==> src/rtl/datapath_seq.sv <==
// Self-sequencing datapath: register file, A/B operand registers, shifter, ALU,
// C result register and {N,V,Z} status, driven by an internal command FSM.
module datapath_seq #(
  parameter int WIDTH = 16,
  parameter int NREGS = 8,
  parameter int PCW   = 8,
  localparam int RA   = $clog2(NREGS)
) (
  input  logic             clk,
  input  logic             reset_n,
  input  logic             start,
  output logic             busy,
  output logic             done,
  output logic             err,
  input  logic [3:0]       cmd_vsel,
  input  logic [RA-1:0]    cmd_rn,
  input  logic [RA-1:0]    cmd_rm,
  input  logic [RA-1:0]    cmd_rd,
  input  logic [1:0]       cmd_aluop,
  input  logic [1:0]       cmd_shift,
  input  logic             cmd_asel,
  input  logic             cmd_bsel,
  input  logic             cmd_wb,
  input  logic [WIDTH-1:0] sximm8,
  input  logic [WIDTH-1:0] sximm5,
  input  logic [WIDTH-1:0] mdata,
  input  logic [PCW-1:0]   PC,
  output logic [WIDTH-1:0] datapath_out,
  output logic [2:0]       status,
  input  logic [RA-1:0]    dbg_addr,
  output logic [WIDTH-1:0] dbg_data
);

  localparam logic [2:0] S_IDLE = 3'd0;
  localparam logic [2:0] S_RDA  = 3'd1;
  localparam logic [2:0] S_RDB  = 3'd2;
  localparam logic [2:0] S_EXEC = 3'd3;
  localparam logic [2:0] S_WB   = 3'd4;

  logic [2:0]       state;
  logic [3:0]       vsel_q;
  logic [RA-1:0]    rn_q;
  logic [RA-1:0]    rm_q;
  logic [RA-1:0]    rd_q;
  logic [1:0]       aluop_q;
  logic [1:0]       shift_q;
  logic             asel_q;
  logic             bsel_q;
  logic             wb_q;
  logic [WIDTH-1:0] a_q;
  logic [WIDTH-1:0] b_q;
  logic [WIDTH-1:0] c_q;
  logic [2:0]       status_q;
  logic             done_q;
  logic             err_q;
  logic [WIDTH-1:0] regs [NREGS];

  logic [WIDTH-1:0] b_shift;
  logic [WIDTH-1:0] a_in;
  logic [WIDTH-1:0] b_in;
  logic [WIDTH-1:0] alu_res;
  logic             alu_v;
  logic [WIDTH-1:0] wb_src;
  logic [WIDTH-1:0] pc_ext;
  logic             vsel_legal;
  logic             write_en;

  assign pc_ext       = WIDTH'(PC);
  assign vsel_legal   = (vsel_q == 4'b1000) || (vsel_q == 4'b0100) ||
                        (vsel_q == 4'b0010) || (vsel_q == 4'b0001);
  assign write_en     = (state == S_WB) && wb_q && vsel_legal;
  assign busy         = (state != S_IDLE);
  assign done         = done_q;
  assign err          = err_q;
  assign datapath_out = c_q;
  assign status       = status_q;
  assign dbg_data     = regs[dbg_addr];

  // Shifter acts on B before the immediate mux; sximm5 is sampled live in EXEC.
  always_comb begin
    b_shift = b_q;
    case (shift_q)
      2'b01:   b_shift = {b_q[WIDTH-2:0], 1'b0};
      2'b10:   b_shift = {1'b0, b_q[WIDTH-1:1]};
      2'b11:   b_shift = {b_q[WIDTH-1], b_q[WIDTH-1:1]};
      default: b_shift = b_q;
    endcase
    a_in  = asel_q ? '0 : a_q;
    b_in  = bsel_q ? sximm5 : b_shift;
    alu_v = 1'b0;
    case (aluop_q)
      2'b00: begin
        alu_res = a_in + b_in;
        alu_v   = (a_in[WIDTH-1] == b_in[WIDTH-1]) && (alu_res[WIDTH-1] != a_in[WIDTH-1]);
      end
      2'b01: begin
        alu_res = a_in - b_in;
        alu_v   = (a_in[WIDTH-1] != b_in[WIDTH-1]) && (alu_res[WIDTH-1] != a_in[WIDTH-1]);
      end
      2'b10:   alu_res = a_in & b_in;
      default: alu_res = ~b_in;
    endcase
  end

  always_comb begin
    case (vsel_q)
      4'b1000: wb_src = mdata;
      4'b0100: wb_src = sximm8;
      4'b0010: wb_src = pc_ext;
      default: wb_src = c_q;
    endcase
  end

  // ALU commands walk RDA/RDB/EXEC; direct and illegal commands go straight to WB.
  always_ff @(posedge clk or negedge reset_n) begin
    if (!reset_n) begin
      state    <= S_IDLE;
      vsel_q   <= '0;
      rn_q     <= '0;
      rm_q     <= '0;
      rd_q     <= '0;
      aluop_q  <= '0;
      shift_q  <= '0;
      asel_q   <= 1'b0;
      bsel_q   <= 1'b0;
      wb_q     <= 1'b0;
      a_q      <= '0;
      b_q      <= '0;
      c_q      <= '0;
      status_q <= '0;
      done_q   <= 1'b0;
      err_q    <= 1'b0;
      for (int i = 0; i < NREGS; i++) regs[i] <= '0;
    end else begin
      done_q <= 1'b0;
      err_q  <= 1'b0;
      case (state)
        S_IDLE: begin
          if (start) begin
            vsel_q  <= cmd_vsel;
            rn_q    <= cmd_rn;
            rm_q    <= cmd_rm;
            rd_q    <= cmd_rd;
            aluop_q <= cmd_aluop;
            shift_q <= cmd_shift;
            asel_q  <= cmd_asel;
            bsel_q  <= cmd_bsel;
            wb_q    <= cmd_wb;
            state   <= (cmd_vsel == 4'b0001) ? S_RDA : S_WB;
          end
        end
        S_RDA: begin
          a_q   <= regs[rn_q];
          state <= S_RDB;
        end
        S_RDB: begin
          b_q   <= regs[rm_q];
          state <= S_EXEC;
        end
        S_EXEC: begin
          c_q      <= alu_res;
          status_q <= {alu_res[WIDTH-1], alu_v, (alu_res == '0)};
          state    <= S_WB;
        end
        S_WB: begin
          if (write_en) regs[rd_q] <= wb_src;
          done_q <= 1'b1;
          err_q  <= !vsel_legal;
          state  <= S_IDLE;
        end
        default: state <= S_IDLE;
      endcase
    end
  end

endmodule

==> config.mk <==
export PLATFORM = ihp-sg13g2
export DESIGN_NAME = datapath_seq
export DESIGN_NICKNAME = d
export VERILOG_FILES = /design/src/rtl/datapath_seq.sv
export SDC_FILE = /design/constraint.sdc
export NUM_CORES = 1
export LEC_CHECK = 0
export ABC_AREA = 1
export ABC_CLOCK_PERIOD_IN_PS = 2560
export CORE_MARGIN = 20
export CORE_UTILIZATION = 40
export DETAILED_ROUTE_END_ITERATION = 10
export DONT_BUFFER_PORTS = 1
export SYNTH_ARGS = -nofsm -noshare
export SYNTH_HDL_FRONTEND = slang
export SYNTH_SLANG_ARGS = --single-unit
==> constraint.sdc <==
create_clock -name clk -period 2.56 [get_ports clk]
set_clock_uncertainty 0.15 [all_clocks]
set_input_delay 0.384 -clock clk [delete_from_list [all_inputs] [get_ports clk]]
set_output_delay 0.384 -clock clk [all_outputs]
set_load 0.01 [all_outputs]
==> summary.md, run 1 <==
| Metric | Value |
|---|---|
| Max-slew headroom | `0.651` |
| VDD IR max | `about 8.6 mV` |
| H-tree Lvls | `2` |
| Worst EP required | `~2.6 ns` |
| HPWL after detailed placement | `between 40000 and 50000 um` |
| Mapped Cells | `1792` |
| Crit start category | `flop` |
| Yosys cell types | `32` |
| Setup CP Type | `flop to flop` |
| Largest net degree at the start of global routing | `204` |
| WL Metal2 | `between 20000 and 30000 um` |
| Period minus WS final | `2.68 ns` |
| Lkg Pwr | `2130 nW` |
| Clk Tree Root Cell | `buf_8` |
| Top_reg_cell synth | `dfrbpq_1` |
| Core Rows | `63` |
| Worst Hold Depth | `2` |
| Reg2reg start | `shift_q[1]$_DFFE_PN0P_` |
| Synth Area per Inst | `~13 um2` |
| Syn Nets | `1874` |
| Die height | `between 200 and 300 um` |
| Standard cell core area | `0.0581 mm2` |
| Reg2Reg Depth | `27` |
| Failing checks | `setup timing` |
| Worst Setup End Kind | `flop` |
| Vias in the first global route | `12.5k` |
| Seq/Total Area, Yosys | `0.417` |
| Cell family with most CP delay | `simple AND/OR/NAND/NOR gates` |
| Hold path endpoint | `rn_q[0]$_DFFE_PN0P_` |
| Largest stage delay, worst path | `0.21 ns` |
| Clock buffer count from CTS | `31` |
| Well tap count | `0` |
| RSZ-0062 raised after global routing | `true` |
| Worst R2R Setup Slack | `-0.12 ns` |
| Critical Path Fanout Max | `6` |
| R2r endpoint | `status[0]$_DFFE_PN0P_` |
| Setup slack after layout | `-0.119 ns` |
| Min-delay src | `cmd_rn[0]` |
| Metal3 WL post-DR | `29000 um` |
| Max Clock Freq | `373 MHz` |
| First-pass GRT wire length | `90500 um` |
| Post-Syn Area | `0.0239 mm2` |
| Routed Antenna Nets | `0` |
| Final Cycle Share | `1.05` |
| Fillers | `3582` |
| Die width | `284 um` |
| Skew-Pair Late Insertion Delay | `between 0.3 and 0.4 ns` |
| Slew Limit Fails | `0` |
| # clock sinks | `roughly 200` |
| Status | `complete, but fails checks` |
| I/O pin cnt | `120` |
| 1st-iter DRT viols | `888` |
| Post-synthesis register bit count | `203` |
| Gr ovfl total | `0` |
| Die area | `roughly 0.081 mm2` |
| Antenna diode instance count | `0` |
| Synth Warn # | `1` |
| Worst endpoint data arrival time | `2.72 ns` |
| Initial cell density of the core | `0.411` |
| Vias | `13.0k` |
| Max-cap violation count | `0` |
| All-Layer GR Usage | `0.0960` |
| Total Power | `15.7 mW` |
| Hold Violations, Final | `0` |
| Setup Viol. Count Final | `5` |
| Slowest CP cell | `dfrbpq_2` |
| Worst slack, placed | `-0.199 ns` |
| Residual DRC | `0` |
| Tightest Pin Transition | `0.874 ns` |
| WL Metal4 | `2630 um` |
| CTS Hold Bufs | `0` |
| Routability cong. | `0.583` |
| Max clock buf depth | `3` |
| Reg clk slew, reported paths | `approximately 0.030 ns` |
| Power density cells | `606 mW/mm2` |
| Initial antenna violation count | `0` |
| Via/cell ratio | `6.81` |
| Max-fanout violation count | `0` |
| Area delta synth->final | `8.68%` |
| CTS tree | `built` |
| Pre-antenna DRT Iters | `5` |
| Net count, final | `1993` |
| Share of layout cells above drive strength 1 | `0.0649` |
| Worst min path class | `primary input to flop` |
| Final WL | `between 60000 and 70000 um` |
| PortBufs | `0` |
| Crit-path most repeated cell | `buf_1` |
| CP bufs+invs | `7` |
| Avg WL per Cell | `31.7 um` |
-- cells in the mapped netlist (6+ instances only) --
master    instances  area share
buf_1           135       0.041
nand2_2          36       0.016
dfrbpq_1        203        0.42
and2_1           10      0.0038
a22oi_1          57       0.026
mux2_1           57       0.043
nand2b_1         16      0.0061
nand3b_1          6      0.0032
o21ai_1         346        0.13
a221oi_1         13      0.0079
nor2b_1          13      0.0049
nor2_1           67       0.020
nand3_1         148       0.056
xnor2_1           6      0.0037
nand4_1           7      0.0032
inv_1           195       0.044
nand2_1         228       0.069
a21oi_1         216       0.082
-- report_power, final --
group          switching (mW)  internal (mW)
clock                   0.977           1.78
sequential              0.635           6.10
combinational            4.08           2.14
-- cell type report --
cell class	count	area [um2]	area share
Inverter	202	1130	0.0436
Timing Repair Buffer	230	1730	0.0666
Clock buffer	34	1430	0.0553
Multi-Input combinational cell	1243	11700	0.451
Sequential cell	203	9950	0.384
-- worst reg2reg max path, stage by stage, from the launching register on --
cell and delay (ns):
dfrbpq_2 0.21, nor2_2 0.10, nand2_1 0.06, nand3_1 0.08
nand2_2 0.10, buf_1 0.09, buf_1 0.06, buf_1 0.06
buf_1 0.06, buf_1 0.06, buf_1 0.06, buf_1 0.06
a22oi_1 0.08, nand3_1 0.13, nand2b_1 0.14, nor4_2 0.11
nand3_1 0.13, nor2_2 0.07, nor2b_2 0.11, nand2b_1 0.06
nor2_1 0.06, nor2b_2 0.11, nand2b_1 0.06, nor2_1 0.06
nand3_1 0.10, nor2_2 0.07, nand3_1 0.09, nand2_2 0.04
-- sequential cells by signal (all words and copies together), names as in the netlist, 2 cells and up --
register and flops:
regs 128, state 3, rm_q 3, vsel_q 4
a_q 16, aluop_q 2, b_q 16, rd_q 3
shift_q 2, rn_q 3, status 2, datapath_out 16
-- how the worst max path moves through the flow --
stage | startpoint | endpoint | slack [ns] | cells after the start
2_1_floorplan | shift_q[1]$_DFFE_PN0P_ | datapath_out[15]$_DFFE_PN0P_ | 0.06 | 37
3_3_place_gp | shift_q[0]$_DFFE_PN0P_ | status[0]$_DFFE_PN0P_ | -0.08 | 28
3_5_place_dp | shift_q[0]$_DFFE_PN0P_ | status[0]$_DFFE_PN0P_ | -0.20 | 28
4_1_cts | shift_q[1]$_DFFE_PN0P_ | status[0]$_DFFE_PN0P_ | -0.05 | 26
5_1_grt | shift_q[1]$_DFFE_PN0P_ | status[0]$_DFFE_PN0P_ | -0.35 | 30
6_report | shift_q[1]$_DFFE_PN0P_ | status[0]$_DFFE_PN0P_ | -0.12 | 27
-- placed cells by master, fill, tap and decap left out, types with 3 or more instances in the layout --
cell type,n
dfrbpq_1,200
nand2_2,43
xnor2_1,6
nor2_1,65
a21oi_1,211
buf_2,14
buf_16,29
nor2b_1,11
inv_1,193
nand2b_1,16
nand2_1,221
nor2_2,7
nand4_1,7
o21ai_1,346
mux2_1,57
a22oi_1,57
nor3_1,4
nand3_1,148
buf_1,214
dfrbpq_2,3
buf_8,7
and2_1,10
a21oi_2,6
a221oi_1,13
nand3b_1,6
inv_2,7
-- repair_timing --
| item | CTS | global route |
|---|---|---|
| pin swaps | 10 | 13 |
| endpoints found under the setup margin | 5 | 36 |
| hold endpoints to repair | 0 | 0 |
| resized for setup | 17 | 9 |
| setup buffers | 12 | 5 |
-- through the flow --
stage | hold slack, ns | instances | util | instance area [um2] | TNS (ns)
2_1_floorplan | 0.115 | 1792 | - | 23900 | 0
3_3_place_gp | 0.146 | 1863 | 0.418 | 24300 | -0.0917
3_5_place_dp | 0.148 | 1863 | 0.418 | 24300 | -0.609
4_1_cts | 0.0189 | 1909 | 0.446 | 25900 | -0.120
5_1_grt | 0.00725 | 1912 | 0.447 | 25900 | -1.80
6_report | 0.0418 | 1912 | 0.447 | 25900 | -0.329
-- metal layers --
layer / GRT usage / up-vias / share of wire
Metal1: - / 6472 / -
Metal2: 0.225 / 6114 / 0.48
Metal3: 0.163 / 421 / 0.48
Metal4: 0.00149 / 7 / 0.043
Metal5: 0 / - / 0.00083
-- cell families after synthesis --
family,after synthesis,synth area share
mux,57,0.0433
compound gates,635,0.249
xor+xnor,6,0.00365
buf+inv,346,0.0970
flops,203,0.417
simple gates,545,0.190
Note: power is estimated with default switching activity, not from simulation.
==> inputs of run 2 (changes only) <==
--- a/config.mk
+++ b/config.mk
@@ -11,6 +11,7 @@
 export CORE_UTILIZATION = 40
 export DETAILED_ROUTE_END_ITERATION = 10
 export DONT_BUFFER_PORTS = 1
+export PLACE_DENSITY = 0.58
 export SYNTH_ARGS = -nofsm -noshare
 export SYNTH_HDL_FRONTEND = slang
 export SYNTH_SLANG_ARGS = --single-unit
==> run 2 against run 1 <==
Net effect: the flow still finishes with violations (setup timing); global-route usage up 0.30 points; critical path depth up 4; utilization grew 0.98 points; final cell count rose by 3.6%; count of clock-buffer cells in the layout unchanged; first-iteration DRC count fell by 9.1%; worst setup slack got worse by 0.030 ns; fmax fell by 1.1%; routed wire length grew 2.8%; sequential cell count did not move; sequential share of layout area is 0.83 points lower; highest routed layer unchanged.
==> summary.md, run 2 (same netlist as run 1, synthesis figures left out) <==
| Metric | Value |
|---|---|
| Final WL | `between 60000 and 70000 um` |
| Avg WL per Cell | `around 31 um` |
| Max-cap violation count | `0` |
| RSZ-0062 raised after global routing | `true` |
| Most frequent cells in the layout | `o21ai_1 (346), buf_1 (283), nand2_1 (208), a21oi_1 (205), dfrbpq_1 (201)` |
| HPWL after detailed placement | `46600 um` |
| Initial antenna violation count | `0` |
| WL Metal4 | `2860 um` |
| Critical Path Fanout Max | `6` |
| Well tap count | `0` |
| 1st-iter DRT viols | `~810` |
| Vias | `13.3k` |
| Max clock buf depth | `3` |
| Skew-Pair Late Insertion Delay | `between 0.3 and 0.4 ns` |
| WL Metal2 | `30900 um` |
| Fillers | `between 3k and 4k` |
| Most common cell after layout, fill and taps aside | `o21ai_1` |
| Residual DRC | `0` |
| Antenna diode instance count | `0` |
| All-Layer GR Usage | `0.0990` |
| Via/cell ratio | `roughly 6.7` |
| Metal3 WL post-DR | `approximately 28000 um` |
| Slowest CP cell | `dfrbpq_2` |
| Share of layout cells above drive strength 1 | `0.0722` |
| Power density cells | `606 mW/mm2` |
| Fin cells | `1980` |
| Hold Violations, Final | `0` |
| Worst Setup End Kind | `flop` |
| Largest net degree at the start of global routing | `~200` |
| Gr ovfl total | `0` |
| Crit-path most repeated cell | `buf_1` |
| Worst min path class | `primary input to flop` |
| Setup slack after layout | `-0.149 ns` |
| Routability cong. | `between 0.5 and 0.6` |
| Lkg Pwr | `2090 nW` |
| CTS tree | `built` |
| Area delta synth->final | `11.1%` |
| VDD IR max | `between 10 and 15 mV` |
| Initial cell density of the core | `0.411` |
| # clock sinks | `a little over 200` |
| H-tree Lvls | `2` |
| Worst slack, placed | `-0.153 ns` |
| Largest reg by FF count | `regs` |
| Slew Limit Fails | `0` |
| Hold slack | `between 0.04 and 0.05 ns` |
| Inst Count DP | `between 1.5k and 2k` |
| Period minus WS final | `2.71 ns` |
| Setup Viol. Count Final | `7` |
| Worst EP required | `approximately 2.6 ns` |
| Worst R2R Setup Slack | `-0.15 ns` |
| Tightest Pin Transition | `0.729 ns` |
| Die width | `approximately 280 um` |
| Die height | `284 um` |
| Pre-antenna DRT Iters | `4` |
| Crit start category | `flop` |
| Failing checks | `setup timing` |
| Max-slew headroom | `0.709` |
| PortBufs | `0` |
| Setup TNS | `-0.738 ns` |
| Final Cycle Share | `1.06` |
| Reg clk slew, reported paths | `roughly 0.03 ns` |
| I/O pin cnt | `120` |
| First-pass GRT wire length | `93200 um` |
| Status | `complete, but fails checks` |
| Core Rows | `63` |
| Routed Antenna Nets | `0` |
| Vias in the first global route | `13.0k` |
| Clk Tree Root Cell | `buf_8` |
| Net count, final | `approximately 2k` |
| Total Power | `roughly 16 mW` |
| Clock buffer count from CTS | `31` |
| Setup CP Type | `flop to flop` |
| Worst endpoint data arrival time | `2.74 ns` |
| Max-fanout violation count | `0` |
| Max Clock Freq | `around 370 MHz` |
| Die area | `around 0.081 mm2` |
| Largest stage delay, worst path | `between 0.2 and 0.25 ns` |
| Max reg flops | `128` |
| Standard cell core area | `~0.058 mm2` |
## run 2: report_power, final
| part | switching (mW) | internal (mW) | total, mW |
|---|---|---|---|
| Sequential | 0.640 | 6.09 | 6.73 |
| Clock | 0.994 | 1.78 | 2.77 |
| Combinational | 4.20 | 2.34 | 6.54 |
| Total | 5.83 | 10.2 | 16.0 |
## run 2: worst paths after layout
| path | endpoint | depth (start not counted) | from |
|---|---|---|---|
| setup / recovery | datapath_out[8]$_DFFE_PN0P_ | 31 | shift_q[1]$_DFFE_PN0P_ |
| hold / removal | rm_q[2]$_DFFE_PN0P_ | 2 | cmd_rm[2] |
| setup reg to reg | datapath_out[8]$_DFFE_PN0P_ | 31 | shift_q[1]$_DFFE_PN0P_ |
| hold reg to reg | vsel_q[3]$_DFFE_PN0P_ | 2 | vsel_q[3]$_DFFE_PN0P_ |
| max in group asynchronous | datapath_out[8]$_DFFE_PN0P_ | 0 | reset_n |
| min in group asynchronous | regs[50]$_DFFE_PN0P_ | 0 | reset_n |
## run 2: cell type report
cell class	count	area [um2]	area share
inverters	202	1130	0.0427
clock buffers	34	1430	0.0541
multi-input cells	1243	11800	0.444
repair buffers	298	2220	0.0839
flip-flops and latches	203	9950	0.375
## run 2: worst max-delay path: cells and delay by family, from the launching register on
family                 cells  cell delay (ns)
buffers and inverters     14             0.99
AND/OR/NAND/NOR           14             0.99
flip-flops                 1             0.21
XOR/XNOR                   1             0.15
AO/OA/AOI/OAI              2             0.10
## run 2: stage by stage
step / instance area (um2) / utilization
global route: 26500 / 0.456
detailed placement: 24500 / 0.421
finish: 26500 / 0.456
floorplan: 23900 / -
CTS: 26300 / 0.453
global placement: 24500 / 0.421
## run 2: routing by layer
| metal | share of wire | GRT usage | vias up |
|---|---|---|---|
| Metal1 | - | - | 6608 |
| Metal2 | 0.50 | 0.241 | 6231 |
| Metal3 | 0.46 | 0.161 | 481 |
| Metal4 | 0.046 | 0.00224 | 2 |
| Metal5 | 0.00022 | 0 | - |
## run 2: timing repair
action	4_1_cts	5_1_grt
setup endpoints to repair	5	43
pin swaps	13	21
setup buffers	72	16
hold buffers	0	0
resized for setup	25	21
==> inputs of run 3 (changes only) <==
--- a/config.mk
+++ b/config.mk
@@ -7,6 +7,7 @@
 export LEC_CHECK = 0
 export ABC_AREA = 1
 export ABC_CLOCK_PERIOD_IN_PS = 2560
+export CORE_ASPECT_RATIO = 1.2
 export CORE_MARGIN = 20
 export CORE_UTILIZATION = 40
 export DETAILED_ROUTE_END_ITERATION = 10
==> run 3 against run 2 <==
Net effect: the run still ends with setup timing unresolved; non-clock buffer count is 43 lower; global-route usage is 0.69 points lower; hold slack worse by 0.0077 ns; sequential cell count stayed put; first-iteration DRC count is 10% lower; critical path type unchanged; largest cell class unchanged; largest power group unchanged.
==> summary.md, run 3 (same netlist as run 1, synthesis figures left out) <==
| Metric | Value |
|---|---|
| Slew Limit Fails | `0` |
| Well tap count | `0` |
| Clock buffer count from CTS | `31` |
| Most common cell after layout, fill and taps aside | `o21ai_1` |
| Total Power | `15.7 mW` |
| Residual DRC | `0` |
| Lkg Pwr | `2180 nW` |
| Failing checks | `setup timing` |
| Die area | `0.0809 mm2` |
| Gr ovfl total | `0` |
| Tightest Pin Transition | `between 0.7 and 0.8 ns` |
| First-pass GRT wire length | `roughly 87000 um` |
| Worst min path class | `primary input to flop` |
| Cell family with most CP delay | `simple AND/OR/NAND/NOR gates` |
| Most frequent cells in the layout | `o21ai_1 (346), buf_1 (242), nand2_1 (221), a21oi_1 (214), dfrbpq_1 (201)` |
| Final WL | `57600 um` |
| Crit start category | `flop` |
| All-Layer GR Usage | `0.0921` |
| Worst Setup End Kind | `flop` |
| Die width | `263 um` |
| Hold Violations, Final | `0` |
| Period minus WS final | `2.71 ns` |
| Area delta synth->final | `9.22%` |
| CP bufs+invs | `4` |
| Clk Tree Root Cell | `buf_8` |
| Max reg flops | `128` |
| Largest reg by FF count | `regs` |
| 1st-iter DRT viols | `between 700 and 800` |
| Routed Antenna Nets | `0` |
| Largest stage delay, worst path | `between 0.2 and 0.25 ns` |
| HPWL after detailed placement | `44500 um` |
| Core Rows | `70` |
| Critical Path, Cell by Cell | `nor2_2 > buf_1 > a221oi_1 > o21ai_1 > o21ai_1 > nand2b_2 > buf_1 > buf_1 > nand3b_1 > nand3_1 > nand3_1 > buf_1 > a21o_1 > and3_1 > nand3b_1 > nand2b_1 > nor2_1 > nor2b_1 > nand2b_1 > nor2_1 > nand3_1 > nor2_2 > nand3_1 > nand2_2` |
| Standard cell core area | `approximately 0.059 mm2` |
| RSZ-0062 raised after global routing | `true` |
| I/O pin cnt | `120` |
| Max-cap violation count | `0` |
| Max clock buf depth | `3` |
| # clock sinks | `slightly above 200` |
| Vias | `12.7k` |
| Vias in the first global route | `12.3k` |
| Min-delay src | `cmd_rn[2]` |
| Initial antenna violation count | `0` |
| Final Cycle Share | `1.06` |
| Pre-antenna DRT Iters | `5` |
| Setup TNS | `-0.522 ns` |
| Worst endpoint data arrival time | `2.75 ns` |
| H-tree Lvls | `2` |
| Share of layout cells above drive strength 1 | `0.0594` |
| Net count, final | `2018` |
| Setup CP Type | `flop to flop` |
| CTS tree | `built` |
| Worst EP required | `2.61 ns` |
| Reg2reg start | `shift_q[0]$_DFFE_PN0P_` |
| VDD IR max | `17.7 mV` |
| Die height | `308 um` |
| Skew-Pair Late Insertion Delay | `0.32 ns` |
| Routability cong. | `0.513` |
| Largest net degree at the start of global routing | `204` |
| CP startpoint | `shift_q[0]$_DFFE_PN0P_` |
| Power density cells | `between 600 and 700 mW/mm2` |
| Max-fanout violation count | `0` |
| Setup slack after layout | `-0.146 ns` |
| Reg clk slew, reported paths | `0.03 ns` |
| Initial cell density of the core | `0.405` |
| Via/cell ratio | `6.58` |
| Setup Viol. Count Final | `5` |
| Max-slew headroom | `0.705` |
| Antenna diode instance count | `0` |
| Status | `complete, but fails checks` |
| PortBufs | `0` |
| Max Clock Freq | `370 MHz` |
| CTS Hold Bufs | `0` |
| Critical Path Fanout Max | `5` |
| Slowest CP cell | `dfrbpq_2` |
| Worst slack, placed | `-0.178 ns` |
| Avg WL per Cell | `slightly below 30 um` |
-- run 3: layout make-up --
class	count	area, um2
flip-flops and latches	203	9950
multi-input cells	1243	11700
repair buffers	255	1880
clock buffers	34	1430
fillers	3612	32900
inverters	202	1130
-- run 3: worst paths after layout --
check	end	slack, ns	cells past startpoint
max in group asynchronous	regs[57]$_DFFE_PN0P_	2.07	0
max reg2reg	status[0]$_DFFE_PN0P_	-0.15	24
min in group asynchronous	vsel_q[3]$_DFFE_PN0P_	0.07	0
min reg2reg	done$_DFF_PN0_	0.15	1
min	rn_q[2]$_DFFE_PN0P_	0.04	2
max	status[0]$_DFFE_PN0P_	-0.15	24
-- run 3: repair_timing --
item                                    in CTS  in global routing
setup buffers                               18                  6
cloned                                       0                  0
gates resized for setup                     10                 11
endpoints found under the setup margin       5                 87
pin swaps                                    9                  8
-- run 3: stage by stage --
step | instance area, um2 | util | hold slack [ns] | instances
2_1_floorplan | 23900 | - | 0.115 | 1792
3_3_place_gp | 24400 | 0.414 | 0.134 | 1880
3_5_place_dp | 24400 | 0.414 | 0.137 | 1880
4_1_cts | 26000 | 0.441 | 0.0119 | 1932
5_1_grt | 26100 | 0.442 | 0.000781 | 1937
6_report | 26100 | 0.442 | 0.0371 | 1937
-- run 3: layer usage --
metal   global-route usage  routed length (um)  vias up  share of wire
Metal5                   0                  29        -        0.00050
Metal4             0.00264                2110        4          0.037
Metal3               0.152               26500      367           0.46
Metal2               0.222               28900     5835           0.50
Metal1                   -                   -     6542              -
-- run 3: where the power goes --
part,switching [mW],internal [mW]
Combinational,3.98,2.20
Sequential,0.637,6.09
Clock,0.978,1.78
Total,5.59,10.1
